[src/rtl/register_rename_if.sv]
// ----------------------------------------------------------------------------
// register_rename_if
//
// Purpose: bundles the rename stage's decode-side handshake, reorder-buffer
// handshake and retirement free port into one interface.
//
// Parameter:
//   REG_FILE_ADDR_WIDTH  physical register index width (2**W physical regs)
//
// Signals (direction as seen by the rename block, modport "slave"):
//   in_valid, instr_in, rs1_arch, rs2_arch, rd_arch, rd_write   in
//   in_ready                                                    out
//   out_valid, instr_out, rs1_phys, rs2_phys, dest_reg_out,
//   old_reg_out, writes_rd_out                                  out
//   out_ready                                                   in
//   free_en, free_reg                                           in
//   free_count, free_overflow                                   out
// The "master" modport is the mirror image for the decode/ROB side.
// ----------------------------------------------------------------------------
interface register_rename_if #(
    parameter int REG_FILE_ADDR_WIDTH = 7
);
    // Decode side
    logic                           in_valid;
    logic                           in_ready;
    logic [31:0]                    instr_in;
    logic [4:0]                     rs1_arch;
    logic [4:0]                     rs2_arch;
    logic [4:0]                     rd_arch;
    logic                           rd_write;

    // Reorder buffer side
    logic                           out_valid;
    logic                           out_ready;
    logic [31:0]                    instr_out;
    logic [REG_FILE_ADDR_WIDTH-1:0] rs1_phys;
    logic [REG_FILE_ADDR_WIDTH-1:0] rs2_phys;
    logic [REG_FILE_ADDR_WIDTH-1:0] dest_reg_out;
    logic [REG_FILE_ADDR_WIDTH-1:0] old_reg_out;
    logic                           writes_rd_out;

    // Retirement free port and status
    logic                           free_en;
    logic [REG_FILE_ADDR_WIDTH-1:0] free_reg;
    logic [REG_FILE_ADDR_WIDTH:0]   free_count;
    logic                           free_overflow;

    modport master (
        output in_valid, instr_in, rs1_arch, rs2_arch, rd_arch, rd_write,
        input  in_ready,
        input  out_valid, instr_out, rs1_phys, rs2_phys, dest_reg_out,
               old_reg_out, writes_rd_out,
        output out_ready,
        output free_en, free_reg,
        input  free_count, free_overflow
    );

    modport slave (
        input  in_valid, instr_in, rs1_arch, rs2_arch, rd_arch, rd_write,
        output in_ready,
        output out_valid, instr_out, rs1_phys, rs2_phys, dest_reg_out,
               old_reg_out, writes_rd_out,
        input  out_ready,
        input  free_en, free_reg,
        output free_count, free_overflow
    );
endinterface

[src/rtl/register_rename.sv]
// ----------------------------------------------------------------------------
// register_rename
//
// Purpose: single-issue register rename stage. Maps architectural operands to
// physical registers through a map table, allocates a fresh destination from
// a circular free list for every instruction that writes a nonzero rd, and
// presents the renamed instruction to the reorder buffer one cycle after it
// is accepted. Registers released at retirement are pushed back onto the
// free list.
//
// Parameters:
//   REG_FILE_ADDR_WIDTH  physical register index width W (2**W regs)
//   ARCH_REGS            architectural register count (index width 5)
//
// Ports:
//   clock   in   sole clock, rising edge
//   reset   in   asynchronous active-low reset
//   bus     register_rename_if.slave (decode handshake, ROB handshake,
//           free port, free_count / free_overflow status)
//
// Optional feature macro: RENAME_FREE_BYPASS_EN
//   When defined, a register being freed in the same cycle that the free
//   list is empty can be handed straight to an allocating instruction
//   instead of going through the list.
// ----------------------------------------------------------------------------
module register_rename #(
    parameter int REG_FILE_ADDR_WIDTH = 7,
    parameter int ARCH_REGS           = 32
) (
    input logic              clock,
    input logic              reset,
    register_rename_if.slave bus
);

    localparam int W        = REG_FILE_ADDR_WIDTH;
    localparam int DEPTH    = 1 << W;
    localparam int MAX_FREE = DEPTH - ARCH_REGS;

    // ------------------------------------------------------------------
    // State
    // ------------------------------------------------------------------
    logic [W-1:0]  map_q  [ARCH_REGS];
    logic [W-1:0]  fifo_q [DEPTH];
    logic [W-1:0]  head_q, head_d;
    logic [W-1:0]  tail_q, tail_d;
    logic [W:0]    count_q, count_d;
    logic          overflow_q, overflow_d;

    logic          out_valid_q, out_valid_d;
    logic [31:0]   instr_q, instr_d;
    logic [W-1:0]  rs1_q, rs1_d;
    logic [W-1:0]  rs2_q, rs2_d;
    logic [W-1:0]  dest_q, dest_d;
    logic [W-1:0]  old_q, old_d;
    logic          wr_q, wr_d;

    // ------------------------------------------------------------------
    // Handshake and allocation decisions
    // ------------------------------------------------------------------
    logic          alloc_needed;
    logic          fl_empty;
    logic          fl_full;
    logic          bypass_ok;
    logic          accept;
    logic          pop;
    logic          use_bypass;
    logic          push_req;
    logic          push;
    logic [W-1:0]  dest_sel;

    // x0 is hardwired: it is never renamed and always reads phys 0.
    assign alloc_needed = bus.rd_write && (bus.rd_arch != 5'd0);
    assign fl_empty     = (count_q == '0);
    assign fl_full      = (count_q == (W+1)'(MAX_FREE));

`ifdef RENAME_FREE_BYPASS_EN
    // A register coming back this cycle counts as available when the list
    // itself is empty; it is consumed directly and never enters the list.
    assign bypass_ok = bus.free_en && (bus.free_reg != '0) && fl_empty;
`else
    assign bypass_ok = 1'b0;
`endif

    assign bus.in_ready = (!out_valid_q || bus.out_ready) &&
                          (!alloc_needed || !fl_empty || bypass_ok);

    assign accept     = bus.in_valid && bus.in_ready;
    assign pop        = accept && alloc_needed && !fl_empty;
    assign use_bypass = accept && alloc_needed && fl_empty;

    // A freed register consumed by the bypass path must not also be pushed.
    assign push_req   = bus.free_en && (bus.free_reg != '0) && !use_bypass;
    assign push       = push_req && !fl_full;

    always_comb begin
        dest_sel = '0;
        if (pop) begin
            dest_sel = fifo_q[head_q];
        end else if (use_bypass) begin
            dest_sel = bus.free_reg;
        end
    end

    // ------------------------------------------------------------------
    // Free list pointer / count next state
    // ------------------------------------------------------------------
    always_comb begin
        head_d     = head_q;
        tail_d     = tail_q;
        overflow_d = overflow_q;
        count_d    = count_q + (W+1)'(push) - (W+1)'(pop);
        if (pop) begin
            head_d = head_q + W'(1);
        end
        if (push) begin
            tail_d = tail_q + W'(1);
        end
        // A push into a full list means retirement released a register the
        // list never handed out; flag it and keep the list consistent.
        if (push_req && fl_full) begin
            overflow_d = 1'b1;
        end
    end

    // ------------------------------------------------------------------
    // Output register next state
    // ------------------------------------------------------------------
    always_comb begin
        out_valid_d = out_valid_q;
        instr_d     = instr_q;
        rs1_d       = rs1_q;
        rs2_d       = rs2_q;
        dest_d      = dest_q;
        old_d       = old_q;
        wr_d        = wr_q;
        if (accept) begin
            out_valid_d = 1'b1;
            instr_d     = bus.instr_in;
            // Sources read the map before this instruction's rd update lands.
            rs1_d       = map_q[bus.rs1_arch];
            rs2_d       = map_q[bus.rs2_arch];
            dest_d      = alloc_needed ? dest_sel : '0;
            old_d       = alloc_needed ? map_q[bus.rd_arch] : '0;
            wr_d        = alloc_needed;
        end else if (bus.out_ready) begin
            out_valid_d = 1'b0;
        end
    end

    // ------------------------------------------------------------------
    // Map table: identity after reset
    // ------------------------------------------------------------------
    always_ff @(posedge clock or negedge reset) begin
        if (!reset) begin
            for (int i = 0; i < ARCH_REGS; i++) begin
                map_q[i] <= W'(i);
            end
        end else if (accept && alloc_needed) begin
            map_q[bus.rd_arch] <= dest_sel;
        end
    end

    // ------------------------------------------------------------------
    // Free list storage: regs ARCH_REGS..DEPTH-1 in ascending order
    // ------------------------------------------------------------------
    always_ff @(posedge clock or negedge reset) begin
        if (!reset) begin
            for (int i = 0; i < DEPTH; i++) begin
                fifo_q[i] <= (i < MAX_FREE) ? W'(i + ARCH_REGS) : '0;
            end
        end else if (push) begin
            fifo_q[tail_q] <= bus.free_reg;
        end
    end

    // ------------------------------------------------------------------
    // Free list control
    // ------------------------------------------------------------------
    always_ff @(posedge clock or negedge reset) begin
        if (!reset) begin
            head_q     <= '0;
            tail_q     <= W'(MAX_FREE);
            count_q    <= (W+1)'(MAX_FREE);
            overflow_q <= 1'b0;
        end else begin
            head_q     <= head_d;
            tail_q     <= tail_d;
            count_q    <= count_d;
            overflow_q <= overflow_d;
        end
    end

    // ------------------------------------------------------------------
    // Output register (one-cycle rename latency); cleared on reset so a
    // half-delivered instruction is discarded
    // ------------------------------------------------------------------
    always_ff @(posedge clock or negedge reset) begin
        if (!reset) begin
            out_valid_q <= 1'b0;
            instr_q     <= '0;
            rs1_q       <= '0;
            rs2_q       <= '0;
            dest_q      <= '0;
            old_q       <= '0;
            wr_q        <= 1'b0;
        end else begin
            out_valid_q <= out_valid_d;
            instr_q     <= instr_d;
            rs1_q       <= rs1_d;
            rs2_q       <= rs2_d;
            dest_q      <= dest_d;
            old_q       <= old_d;
            wr_q        <= wr_d;
        end
    end

    assign bus.out_valid     = out_valid_q;
    assign bus.instr_out     = instr_q;
    assign bus.rs1_phys      = rs1_q;
    assign bus.rs2_phys      = rs2_q;
    assign bus.dest_reg_out  = dest_q;
    assign bus.old_reg_out   = old_q;
    assign bus.writes_rd_out = wr_q;
    assign bus.free_count    = count_q;
    assign bus.free_overflow = overflow_q;

endmodule

[src/flat_wrapper.sv]
// flat-port wrapper written by rule: the top's interface ports become plain ports
module register_rename_flat 
#(
    parameter int REG_FILE_ADDR_WIDTH = 7,
    parameter int ARCH_REGS           = 32
)
  (clock, reset, bus_in_valid, bus_instr_in, bus_rs1_arch, bus_rs2_arch, bus_rd_arch, bus_rd_write, bus_in_ready, bus_out_valid, bus_instr_out, bus_rs1_phys, bus_rs2_phys, bus_dest_reg_out, bus_old_reg_out, bus_writes_rd_out, bus_out_ready, bus_free_en, bus_free_reg, bus_free_count, bus_free_overflow);
  register_rename_if #(.REG_FILE_ADDR_WIDTH(REG_FILE_ADDR_WIDTH)) bus_i ();
  input logic clock;
  input logic reset;
  input wire logic [$bits(bus_i.in_valid)-1:0] bus_in_valid;
  input wire logic [$bits(bus_i.instr_in)-1:0] bus_instr_in;
  input wire logic [$bits(bus_i.rs1_arch)-1:0] bus_rs1_arch;
  input wire logic [$bits(bus_i.rs2_arch)-1:0] bus_rs2_arch;
  input wire logic [$bits(bus_i.rd_arch)-1:0] bus_rd_arch;
  input wire logic [$bits(bus_i.rd_write)-1:0] bus_rd_write;
  output wire logic [$bits(bus_i.in_ready)-1:0] bus_in_ready;
  output wire logic [$bits(bus_i.out_valid)-1:0] bus_out_valid;
  output wire logic [$bits(bus_i.instr_out)-1:0] bus_instr_out;
  output wire logic [$bits(bus_i.rs1_phys)-1:0] bus_rs1_phys;
  output wire logic [$bits(bus_i.rs2_phys)-1:0] bus_rs2_phys;
  output wire logic [$bits(bus_i.dest_reg_out)-1:0] bus_dest_reg_out;
  output wire logic [$bits(bus_i.old_reg_out)-1:0] bus_old_reg_out;
  output wire logic [$bits(bus_i.writes_rd_out)-1:0] bus_writes_rd_out;
  input wire logic [$bits(bus_i.out_ready)-1:0] bus_out_ready;
  input wire logic [$bits(bus_i.free_en)-1:0] bus_free_en;
  input wire logic [$bits(bus_i.free_reg)-1:0] bus_free_reg;
  output wire logic [$bits(bus_i.free_count)-1:0] bus_free_count;
  output wire logic [$bits(bus_i.free_overflow)-1:0] bus_free_overflow;
  assign bus_i.in_valid = bus_in_valid;
  assign bus_i.instr_in = bus_instr_in;
  assign bus_i.rs1_arch = bus_rs1_arch;
  assign bus_i.rs2_arch = bus_rs2_arch;
  assign bus_i.rd_arch = bus_rd_arch;
  assign bus_i.rd_write = bus_rd_write;
  assign bus_in_ready = bus_i.in_ready;
  assign bus_out_valid = bus_i.out_valid;
  assign bus_instr_out = bus_i.instr_out;
  assign bus_rs1_phys = bus_i.rs1_phys;
  assign bus_rs2_phys = bus_i.rs2_phys;
  assign bus_dest_reg_out = bus_i.dest_reg_out;
  assign bus_old_reg_out = bus_i.old_reg_out;
  assign bus_writes_rd_out = bus_i.writes_rd_out;
  assign bus_i.out_ready = bus_out_ready;
  assign bus_i.free_en = bus_free_en;
  assign bus_i.free_reg = bus_free_reg;
  assign bus_free_count = bus_i.free_count;
  assign bus_free_overflow = bus_i.free_overflow;
  register_rename #(.REG_FILE_ADDR_WIDTH(REG_FILE_ADDR_WIDTH), .ARCH_REGS(ARCH_REGS)) u_core (.clock(clock), .reset(reset), .bus(bus_i));
endmodule
[config.mk]
export PLATFORM = asap7
export DESIGN_NAME = register_rename_flat
export DESIGN_NICKNAME = d
export VERILOG_FILES = /design/src/rtl/register_rename_if.sv /design/src/rtl/register_rename.sv /design/src/flat_wrapper.sv
export SDC_FILE = /design/constraint.sdc
export NUM_CORES = 2
export LEC_CHECK = 0
export ABC_AREA = 0
export BUFFER_PORTS_ARGS = -buffer_cell BUFx2_ASAP7_75t_R
export CORE_MARGIN = 1
export CORE_UTILIZATION = 37
export CORNER = WC
export CTS_BUF_LIST = BUFx8_ASAP7_75t_R
export DETAILED_ROUTE_END_ITERATION = 8
export PLACE_DENSITY = 0.51
export SYNTH_ARGS = -nofsm -noshare
export SYNTH_HDL_FRONTEND = slang
export SYNTH_SLANG_ARGS = --single-unit
[constraint.sdc]
# times in ps, capacitances in fF
create_clock -name clock -period 1420 [get_ports clock]
set_input_delay 355 -clock clock [delete_from_list [all_inputs] [get_ports clock]]
set_output_delay 355 -clock clock [all_outputs]
set_load 2 [all_outputs]
[asap7_excerpts/config.mk]
# From asap7/config.mk (excerpt)
# A value set with ?= is a default, which the design's own settings replace.
export DONT_USE_CELLS          = *x1p*_ASAP7* *xp*_ASAP7*
export DONT_USE_CELLS          += SDF* ICG*
export MIN_ROUTING_LAYER       ?= M2
export MIN_CLK_ROUTING_LAYER   ?= M4
export MAX_ROUTING_LAYER       ?= M7
[asap7_excerpts/tech.lef]
# From asap7/lef/asap7_tech_1x_201209.lef (excerpt)
LAYER M1
  TYPE ROUTING ;
  DIRECTION VERTICAL ;
  PITCH 0.036 ;
  WIDTH 0.018 ;
END M1
LAYER M2
  TYPE ROUTING ;
  DIRECTION HORIZONTAL ;
  WIDTH 0.018 ;
  PITCH 0.045 0.036 ;
END M2
LAYER M3
  TYPE ROUTING ;
  DIRECTION VERTICAL ;
  PITCH 0.036 ;
  WIDTH 0.018 ;
END M3
LAYER M4
  TYPE ROUTING ;
  DIRECTION HORIZONTAL ;
  PITCH 0.048 ;
  WIDTH 0.024 ;
END M4
LAYER M5
  TYPE ROUTING ;
  DIRECTION VERTICAL ;
  PITCH 0.048 ;
  WIDTH 0.024 ;
END M5
LAYER M6
  TYPE ROUTING ;
  DIRECTION HORIZONTAL ;
  PITCH 0.064 ;
  WIDTH 0.032 ;
END M6
LAYER M7
  TYPE ROUTING ;
  DIRECTION VERTICAL ;
  PITCH 0.064 ;
  WIDTH 0.032 ;
  TYPE ROUTING ;
  DIRECTION VERTICAL ;
END M7
# From asap7/lef/asap7sc7p5t_28_R_1x_220121a.lef (excerpt)
SITE asap7sc7p5t
  CLASS CORE ;
  SIZE 0.054 BY 0.270 ;
END asap7sc7p5t
[asap7_excerpts/setRC.tcl]
# From asap7/setRC.tcl (excerpt)
# Resistance in kohm and capacitance in fF, per um of wire. Final timing uses extracted values instead.
set_layer_rc -layer M2 -resistance 4.62311E-02 -capacitance 1.84542E-01
set_layer_rc -layer M3 -resistance 3.63251E-02 -capacitance 1.53955E-01
set_layer_rc -layer M4 -resistance 2.03083E-02 -capacitance 1.89434E-01
set_layer_rc -layer M5 -resistance 1.93005E-02 -capacitance 1.71593E-01
set_layer_rc -layer M6 -resistance 1.18619E-02 -capacitance 1.76146E-01
set_layer_rc -layer M7 -resistance 1.25311E-02 -capacitance 1.47030E-01
set_wire_rc -signal -resistance 3.23151E-02 -capacitance 1.73323E-01
set_wire_rc -clock -resistance 5.13971E-02 -capacitance 1.44549E-01
[asap7_excerpts/cells.lib]
/* An excerpt, not the whole library; the values are those that the flow read. Cells: for some kinds
   of gate, the type with the most total area after synthesis. Some cells of the worst setup path
   after layout are included. Delay tables are given for some arcs of that path. Of an arc's
   conditions, only those that set its delay on the path are kept. All files have the units and
   conditions of the first. Other cells, attributes and tables are omitted. */
/* asap7/lib/NLDM/asap7sc7p5t_AO_RVT_SS_nldm_211120.lib.gz */
library (asap7sc7p5t_AO_RVT_SS_nldm_211120) {
  delay_model : table_lookup;
  capacitive_load_unit (1,ff);
  leakage_power_unit : "1pW";
  time_unit : "1ps";
  voltage_unit : "1V";
  input_threshold_pct_fall : 50;
  input_threshold_pct_rise : 50;
  nom_temperature : 100;
  nom_voltage : 0.63;
  output_threshold_pct_fall : 50;
  output_threshold_pct_rise : 50;
  slew_lower_threshold_pct_fall : 10;
  slew_lower_threshold_pct_rise : 10;
  slew_upper_threshold_pct_fall : 90;
  slew_upper_threshold_pct_rise : 90;
  operating_conditions (PVT_0P63V_100C) {
    process : 1;
    temperature : 100;
    voltage : 0.63;
  }
  lu_table_template (delay_template_7x7_x1) {
    variable_1 : input_net_transition;
    variable_2 : total_output_net_capacitance;
  }
  cell (AO21x1_ASAP7_75t_R) {
    area : 0.08748;
    leakage_power () {
      value : 1595.57;
    }
    pin (Y) {
      direction : output;
      function : "(A1 * A2) + (B)";
    }
    pin (A1) {
      direction : input;
      capacitance : 0.514506;
      rise_capacitance : 0.514506;
      fall_capacitance : 0.50706;
    }
    pin (A2) {
      direction : input;
      capacitance : 0.528252;
      rise_capacitance : 0.528014;
      fall_capacitance : 0.528252;
    }
    pin (B) {
      direction : input;
      capacitance : 0.529141;
      rise_capacitance : 0.525341;
      fall_capacitance : 0.529141;
    }
  }
  cell (AO22x2_ASAP7_75t_R) {
    area : 0.1458;
    pin (Y) {
      direction : output;
      function : "(A1 * A2) + (B1 * B2)";
      timing () {
        related_pin : "A2";
        timing_sense : positive_unate;
        timing_type : combinational;
        when : "(A1 * !B1 * B2)";
        cell_rise (delay_template_7x7_x1) {
          index_1 ("5, 10, 20, 40, 80, 160, 320");
          index_2 ("1.44, 2.88, 5.76, 11.52, 23.04, 46.08, 92.16");
          values ( \
            "31.958, 37.9559, 48.2706, 67.3506, 104.538, 178.481, 326.063", \
            "33.6226, 39.6272, 49.8981, 68.9821, 106.242, 180.187, 327.73", \
            "36.7082, 42.6879, 52.9975, 72.0861, 109.292, 183.23, 330.818", \
            "43.5504, 49.5259, 59.8363, 78.9256, 116.148, 190.089, 337.706", \
            "54.4417, 60.5584, 71.0079, 90.1518, 127.37, 201.341, 348.955", \
            "69.6327, 76.0389, 86.7058, 105.958, 143.394, 217.377, 364.975", \
            "90.2688, 97.4205, 108.707, 128.084, 165.418, 239.553, 387.221" \
          );
        }
      }
    }
    pin (A1) {
      direction : input;
      capacitance : 0.470834;
      rise_capacitance : 0.470834;
      fall_capacitance : 0.46931;
    }
    pin (A2) {
      direction : input;
      capacitance : 0.516788;
      rise_capacitance : 0.513191;
      fall_capacitance : 0.516788;
    }
    pin (B1) {
      direction : input;
      capacitance : 0.504317;
      rise_capacitance : 0.504317;
      fall_capacitance : 0.497997;
    }
    pin (B2) {
      direction : input;
      capacitance : 0.543511;
      rise_capacitance : 0.543511;
      fall_capacitance : 0.543232;
    }
  }
}
/* asap7/lib/NLDM/asap7sc7p5t_OA_RVT_SS_nldm_211120.lib.gz */
library (asap7sc7p5t_OA_RVT_SS_nldm_211120) {
  lu_table_template (delay_template_7x7_x1) {
    variable_1 : input_net_transition;
    variable_2 : total_output_net_capacitance;
  }
  cell (OA211x2_ASAP7_75t_R) {
    area : 0.11664;
    pin (Y) {
      direction : output;
      function : "(A1 * B * C) + (A2 * B * C)";
      timing () {
        related_pin : "A2";
        timing_sense : positive_unate;
        timing_type : combinational;
        cell_rise (delay_template_7x7_x1) {
          index_1 ("5, 10, 20, 40, 80, 160, 320");
          index_2 ("1.44, 2.88, 5.76, 11.52, 23.04, 46.08, 92.16");
          values ( \
            "37.2844, 43.7591, 54.6589, 74.1348, 111.435, 185.298, 332.682", \
            "38.6386, 45.1171, 56.013, 75.4973, 112.799, 186.667, 334.032", \
            "41.541, 48.0157, 58.9054, 78.4, 115.705, 189.584, 336.954", \
            "47.8231, 54.2805, 65.1626, 84.6515, 121.968, 195.848, 343.224", \
            "58.3375, 64.9339, 75.8598, 95.3524, 132.721, 206.547, 353.871", \
            "72.3161, 79.0523, 90.2397, 109.89, 147.56, 221.516, 368.843", \
            "91.0032, 98.3797, 109.835, 129.669, 167.146, 241.379, 388.786" \
          );
        }
      }
    }
    pin (A1) {
      direction : input;
      capacitance : 0.452518;
      rise_capacitance : 0.450054;
      fall_capacitance : 0.452518;
    }
    pin (A2) {
      direction : input;
      capacitance : 0.481403;
      rise_capacitance : 0.481403;
      fall_capacitance : 0.480953;
    }
    pin (B) {
      direction : input;
      capacitance : 0.364942;
      rise_capacitance : 0.364942;
      fall_capacitance : 0.359935;
    }
    pin (C) {
      direction : input;
      capacitance : 0.375156;
      rise_capacitance : 0.375156;
      fall_capacitance : 0.368269;
    }
  }
}
/* asap7/lib/NLDM/asap7sc7p5t_SEQ_RVT_SS_nldm_220123.lib */
library (asap7sc7p5t_SEQ_RVT_SS_nldm_220123) {
  cell (DFFASRHQNx1_ASAP7_75t_R) {
    area : 0.37908;
    leakage_power () {
      value : 4004.39;
    }
    pin (QN) {
      direction : output;
      function : "IQN";
    }
    pin (CLK) {
      direction : input;
      capacitance : 0.433982;
      rise_capacitance : 0.433982;
      fall_capacitance : 0.433396;
    }
    pin (D) {
      direction : input;
      capacitance : 0.527811;
      rise_capacitance : 0.527811;
      fall_capacitance : 0.521693;
    }
    pin (RESETN) {
      direction : input;
      capacitance : 0.704025;
      rise_capacitance : 0.704025;
      fall_capacitance : 0.701066;
    }
    pin (SETN) {
      direction : input;
      capacitance : 1.02641;
      rise_capacitance : 1.02641;
      fall_capacitance : 1.0259;
    }
    ff (IQN,IQNN) {
      clear : "!SETN";
      clocked_on : "CLK";
      next_state : "!D";
      preset : "!RESETN";
    }
  }
}
/* asap7/lib/NLDM/asap7sc7p5t_SIMPLE_RVT_SS_nldm_211120.lib.gz */
library (asap7sc7p5t_SIMPLE_RVT_SS_nldm_211120) {
  cell (NOR2x1_ASAP7_75t_R) {
    area : 0.08748;
    leakage_power () {
      value : 1352.53;
    }
    pin (Y) {
      direction : output;
      function : "(!A * !B)";
    }
    pin (A) {
      direction : input;
      capacitance : 0.940205;
      rise_capacitance : 0.913092;
      fall_capacitance : 0.940205;
    }
    pin (B) {
      direction : input;
      capacitance : 0.955654;
      rise_capacitance : 0.955654;
      fall_capacitance : 0.953931;
    }
  }
}
## Use of the excerpt's cells after synthesis

Cells by type:

| library cell | count | total area (sq um) |
|---|---|---|
| DFFASRHQNx1 | 1,198 | 454.138 |
| AO21x1 | 1,310 | 114.599 |
| NOR2x1 | 1,127 | 98.590 |
| OA211x2 | 540 | 62.986 |
| AO22x2 | 1 | 0.146 |
| other types (38) | 2,931 | 245.892 |
| total | 7,107 | 976.350 |

## Worst setup path after layout, arc by arc

Loads are pin plus wire capacitance. Wire resistance can move a delay away from a plain table lookup.

| start of the path | value |
|---|---|
| kind | reg-to-reg |
| clock arrival at the launching flip-flop | 177.2 ps |

Arc by arc:

| library cell | timing arc | edges | input wire delay (ps) | slew at the input (ps) | load (fF) | arc delay (ps) |
|---|---|---|---|---|---|---|
| DFFASRHQNx1 | CLK->QN | rise->fall | 0.0 | 21.1 | 9.38 | 149.8 |
| INVx2 | A->Y | fall->rise | 2.4 | 128.0 | 17.96 | 101.7 |
| AND2x4 | B->Y | rise->rise | 4.8 | 163.0 | 59.74 | 142.9 |
| BUFx2 | A->Y | rise->rise | 10.3 | 242.4 | 15.74 | 116.2 |
| OA211x2 | B->Y | rise->rise | 7.7 | 129.4 | 0.65 | 61.0 |
| OR4x1 | D->Y | rise->rise | 0.1 | 25.4 | 2.14 | 37.7 |
| AO32x1 | B1->Y | rise->rise | 0.7 | 36.9 | 2.33 | 55.4 |
| OA211x2 | A2->Y | rise->rise | 0.7 | 45.9 | 2.12 | 52.2 |
| AO22x2 | A2->Y | rise->rise | 0.6 | 31.6 | 27.09 | 117.6 |
| BUFx2 | A->Y | rise->rise | 15.1 | 221.3 | 6.61 | 86.7 |
| OA21x2 | A1->Y | rise->rise | 1.3 | 58.3 | 0.86 | 44.1 |

| end of the path | value |
|---|---|
| data arrival time | 1,186.4 ps |
| required time | 1,561.3 ps |
| setup slack | 375.0 ps |

==> metrics.txt <==
status complete, no violations; largest family of logic cells by synthesized area compound AO/OA/AOI/OAI gates; Most used DFF post-synth DFFASRHQNx1; crit path launch type register; period utilization 0.736; total congestion overflow 0; CP required 1561 ps; Synth cell types 43; skew final 16.9 ps; wire per inst 3.26 um; largest net degree at the start of global routing 82; # fillers 13,167; dpl cell area 0.00102 mm2; DRT iter0 DRCs 1,666; share of layout cells above drive strength 1 0.186; Setup CP Type register to register; FF-to-FF setup slack 375 ps; fin util 0.404; non-filler instance count after layout 8,786; Vias 71,723; M3 wire length 14,400 um; Post-DRT Antenna Nets 0; most common cell after layout, fill and taps aside AO21x1; commonest cells after routing, fill and taps aside 1,306 x AO21x1, 1,198 x DFFASRHQNx1, 1,198 x TIEHIx1; Power Total 4.02 mW; Max-slew headroom 0.105; # diodes 0; Leak 8820 nW; Register Area 454 um2; H-tree levels 4; max-slew violations 0; drt total wl 28,600 um; # DRC 0; Die W 53.4 um; Avg Cell Area, Syn 0.137 um2; CTS Buf Count 169; min-delay worst type register to register; Placed Instances 8,510; cell count after synthesis 7,107; FP Rows 189; number of global-route vias before repair 60,473; Initial Util 0.373; DPL Wire Length 18,200 um; CTS root buffer BUFx8; register area share after synthesis 0.465; final hold vios 0; post-route cell area 0.00106 mm2; Fmax 957 MHz; multi-input combinational cell area 450 um2; Tot GR Track Use 0.116; first-pass GRT wire length 40,400 um; post-CTS sizing 0; Area Overhead vs Synth 8.31%; die height 53.4 um; hold_buf cts 0; Yosys warnings 1; Ports 132; crit path time final 1045 ps; Critical Path Fanout Max 58; core area 0.00262 mm2; M4 wire len 2520 um; mapped cell area 976 um2; Worst Slack Setup Final 375 ps; CTS clk-pin slew, worst paths 22 ps; # setup viols final 0; RSZ-0062 raised after global routing no; Post-Route Setup TNS 0 ps; Max IR drop VDD 1760 uV; XOR/XNOR Fraction of Synth Area 0.00345; Simple-Gate Fraction of Synth Area 0.228; max cap viols 0; Sink Count 1,198; TritonCTS clock tree built; CP endpoint kind register; vias per cell 8.16; FFs w/ async S/R, synth 1.00; postcts setup bufs 0; post-synthesis compound-gate area fraction 0.230; Clock Path Buffers 4; WL M2 10,900 um; #FFs+latches synth 1,198; first drt pass iteration count 5; crit path DAT 1186 ps; pre-CTS WS 322 ps; Die Area 0.00285 mm2; nets@finish 8,173; Adder-Cell Fraction of Synth Area 0.000209; Worst-Margin Slew 287 ps; PortBufs 131; worst hold slack 102 ps; GP Congestion 0.592; Clk Latency, worst-skew pair 179 ps; Power Density 3800 mW/mm2
final cells by class:
cell class	instances	area share
tie cells	1198	0.0496
clock buffers	200	0.0331
well taps	569	0.0157
repair buffers	256	0.0211
clock inverters	76	0.00363
inverters	522	0.0218
flip-flops and latches	1198	0.429
multi-input cells	4767	0.426
worst max-delay path, cell delays in order, from the launching register on:
cell,delay (ps)
DFFASRHQNx1,150
INVx2,102
AND2x4,143
BUFx2,116
OA211x2,61
OR4x1,38
AO32x1,55
OA211x2,52
AO22x2,118
BUFx2,87
OA21x2,44
Yosys cell counts (9+ instances only):
library cell / number / area share
AND2x2: 160 / 0.014
AND3x1: 52 / 0.0047
AO21x1: 1310 / 0.12
AO221x1: 24 / 0.0036
AO22x1: 12 / 0.0016
AO32x1: 24 / 0.0029
AO33x2: 74 / 0.011
BUFx2: 427 / 0.032
BUFx3: 175 / 0.016
BUFx6f: 11 / 0.0016
DFFASRHQNx1: 1198 / 0.47
INVx1: 519 / 0.023
NAND2x1: 888 / 0.080
NOR2x1: 1127 / 0.10
OA211x2: 540 / 0.065
OA21x2: 188 / 0.020
OA33x2: 10 / 0.0015
OAI21x1: 36 / 0.0043
OAI22x1: 9 / 0.0013
OR2x2: 34 / 0.0030
OR3x1: 131 / 0.012
OR4x1: 44 / 0.0046
OR5x1: 48 / 0.0057
XNOR2x2: 20 / 0.0033
cell families after synthesis:
| group | count (synthesis) |
|---|---|
| compound gates | 2239 |
| xor+xnor | 21 |
| fa+ha+maj | 1 |
| buf+inv | 1141 |
| flops | 1198 |
| other cells | 1 |
| simple gates | 2506 |
power by group:
part	leakage [nW]	switching (mW)	total [mW]	internal, mW
clock	699	0.298	0.679	0.381
combinational	5060	0.876	1.73	0.852
sequential	3070	0.301	1.61	1.30
path summary, 6_finish.rpt:
check | from | to | cells past startpoint
max in group asynchronous | reset | u_core.fifo_q[608]$_DFFE_PN1P_ | 3
setup / recovery | u_core.head_q[2]$_DFFE_PN0P_ | u_core.map_q[196]$_DFFE_PN1P_ | 10
hold reg to reg | u_core.bus.rs1_phys[4]$_DFFE_PN0P_ | u_core.bus.rs1_phys[4]$_DFFE_PN0P_ | 2
hold / removal | u_core.bus.rs1_phys[4]$_DFFE_PN0P_ | u_core.bus.rs1_phys[4]$_DFFE_PN0P_ | 2
min in group asynchronous | reset | u_core.fifo_q[443]$_DFFE_PN0P_ | 1
setup reg to reg | u_core.head_q[2]$_DFFE_PN0P_ | u_core.map_q[196]$_DFFE_PN1P_ | 10
routing by layer:
| layer | track usage | part of all wire | up-vias |
|---|---|---|---|
| M7 | 0 | 0 | - |
| M6 | 0.000173 | 0.00021 | 0 |
| M5 | 0.0210 | 0.028 | 8 |
| M4 | 0.0244 | 0.088 | 517 |
| M3 | 0.245 | 0.50 | 4242 |
| M2 | 0.277 | 0.38 | 42258 |
| M1 | - | - | 24698 |
sequential cells by signal, summed over array words and instances (netlist names):
| signal | count |
|---|---|
| u_core.bus.old_reg_out | 7 |
| u_core.bus.instr_out | 32 |
| u_core.bus.free_overflow | 1 |
| u_core.bus.dest_reg_out | 7 |
| u_core.bus.writes_rd_out | 1 |
| u_core.map_q | 217 |
| u_core.bus.out_valid | 1 |
| u_core.bus.rs1_phys | 7 |
| u_core.bus.free_count | 8 |
| u_core.tail_q | 7 |
| u_core.fifo_q | 896 |
| u_core.bus.rs2_phys | 7 |
| u_core.head_q | 7 |
No activity file was read; power rests on OpenSTA's default activity.
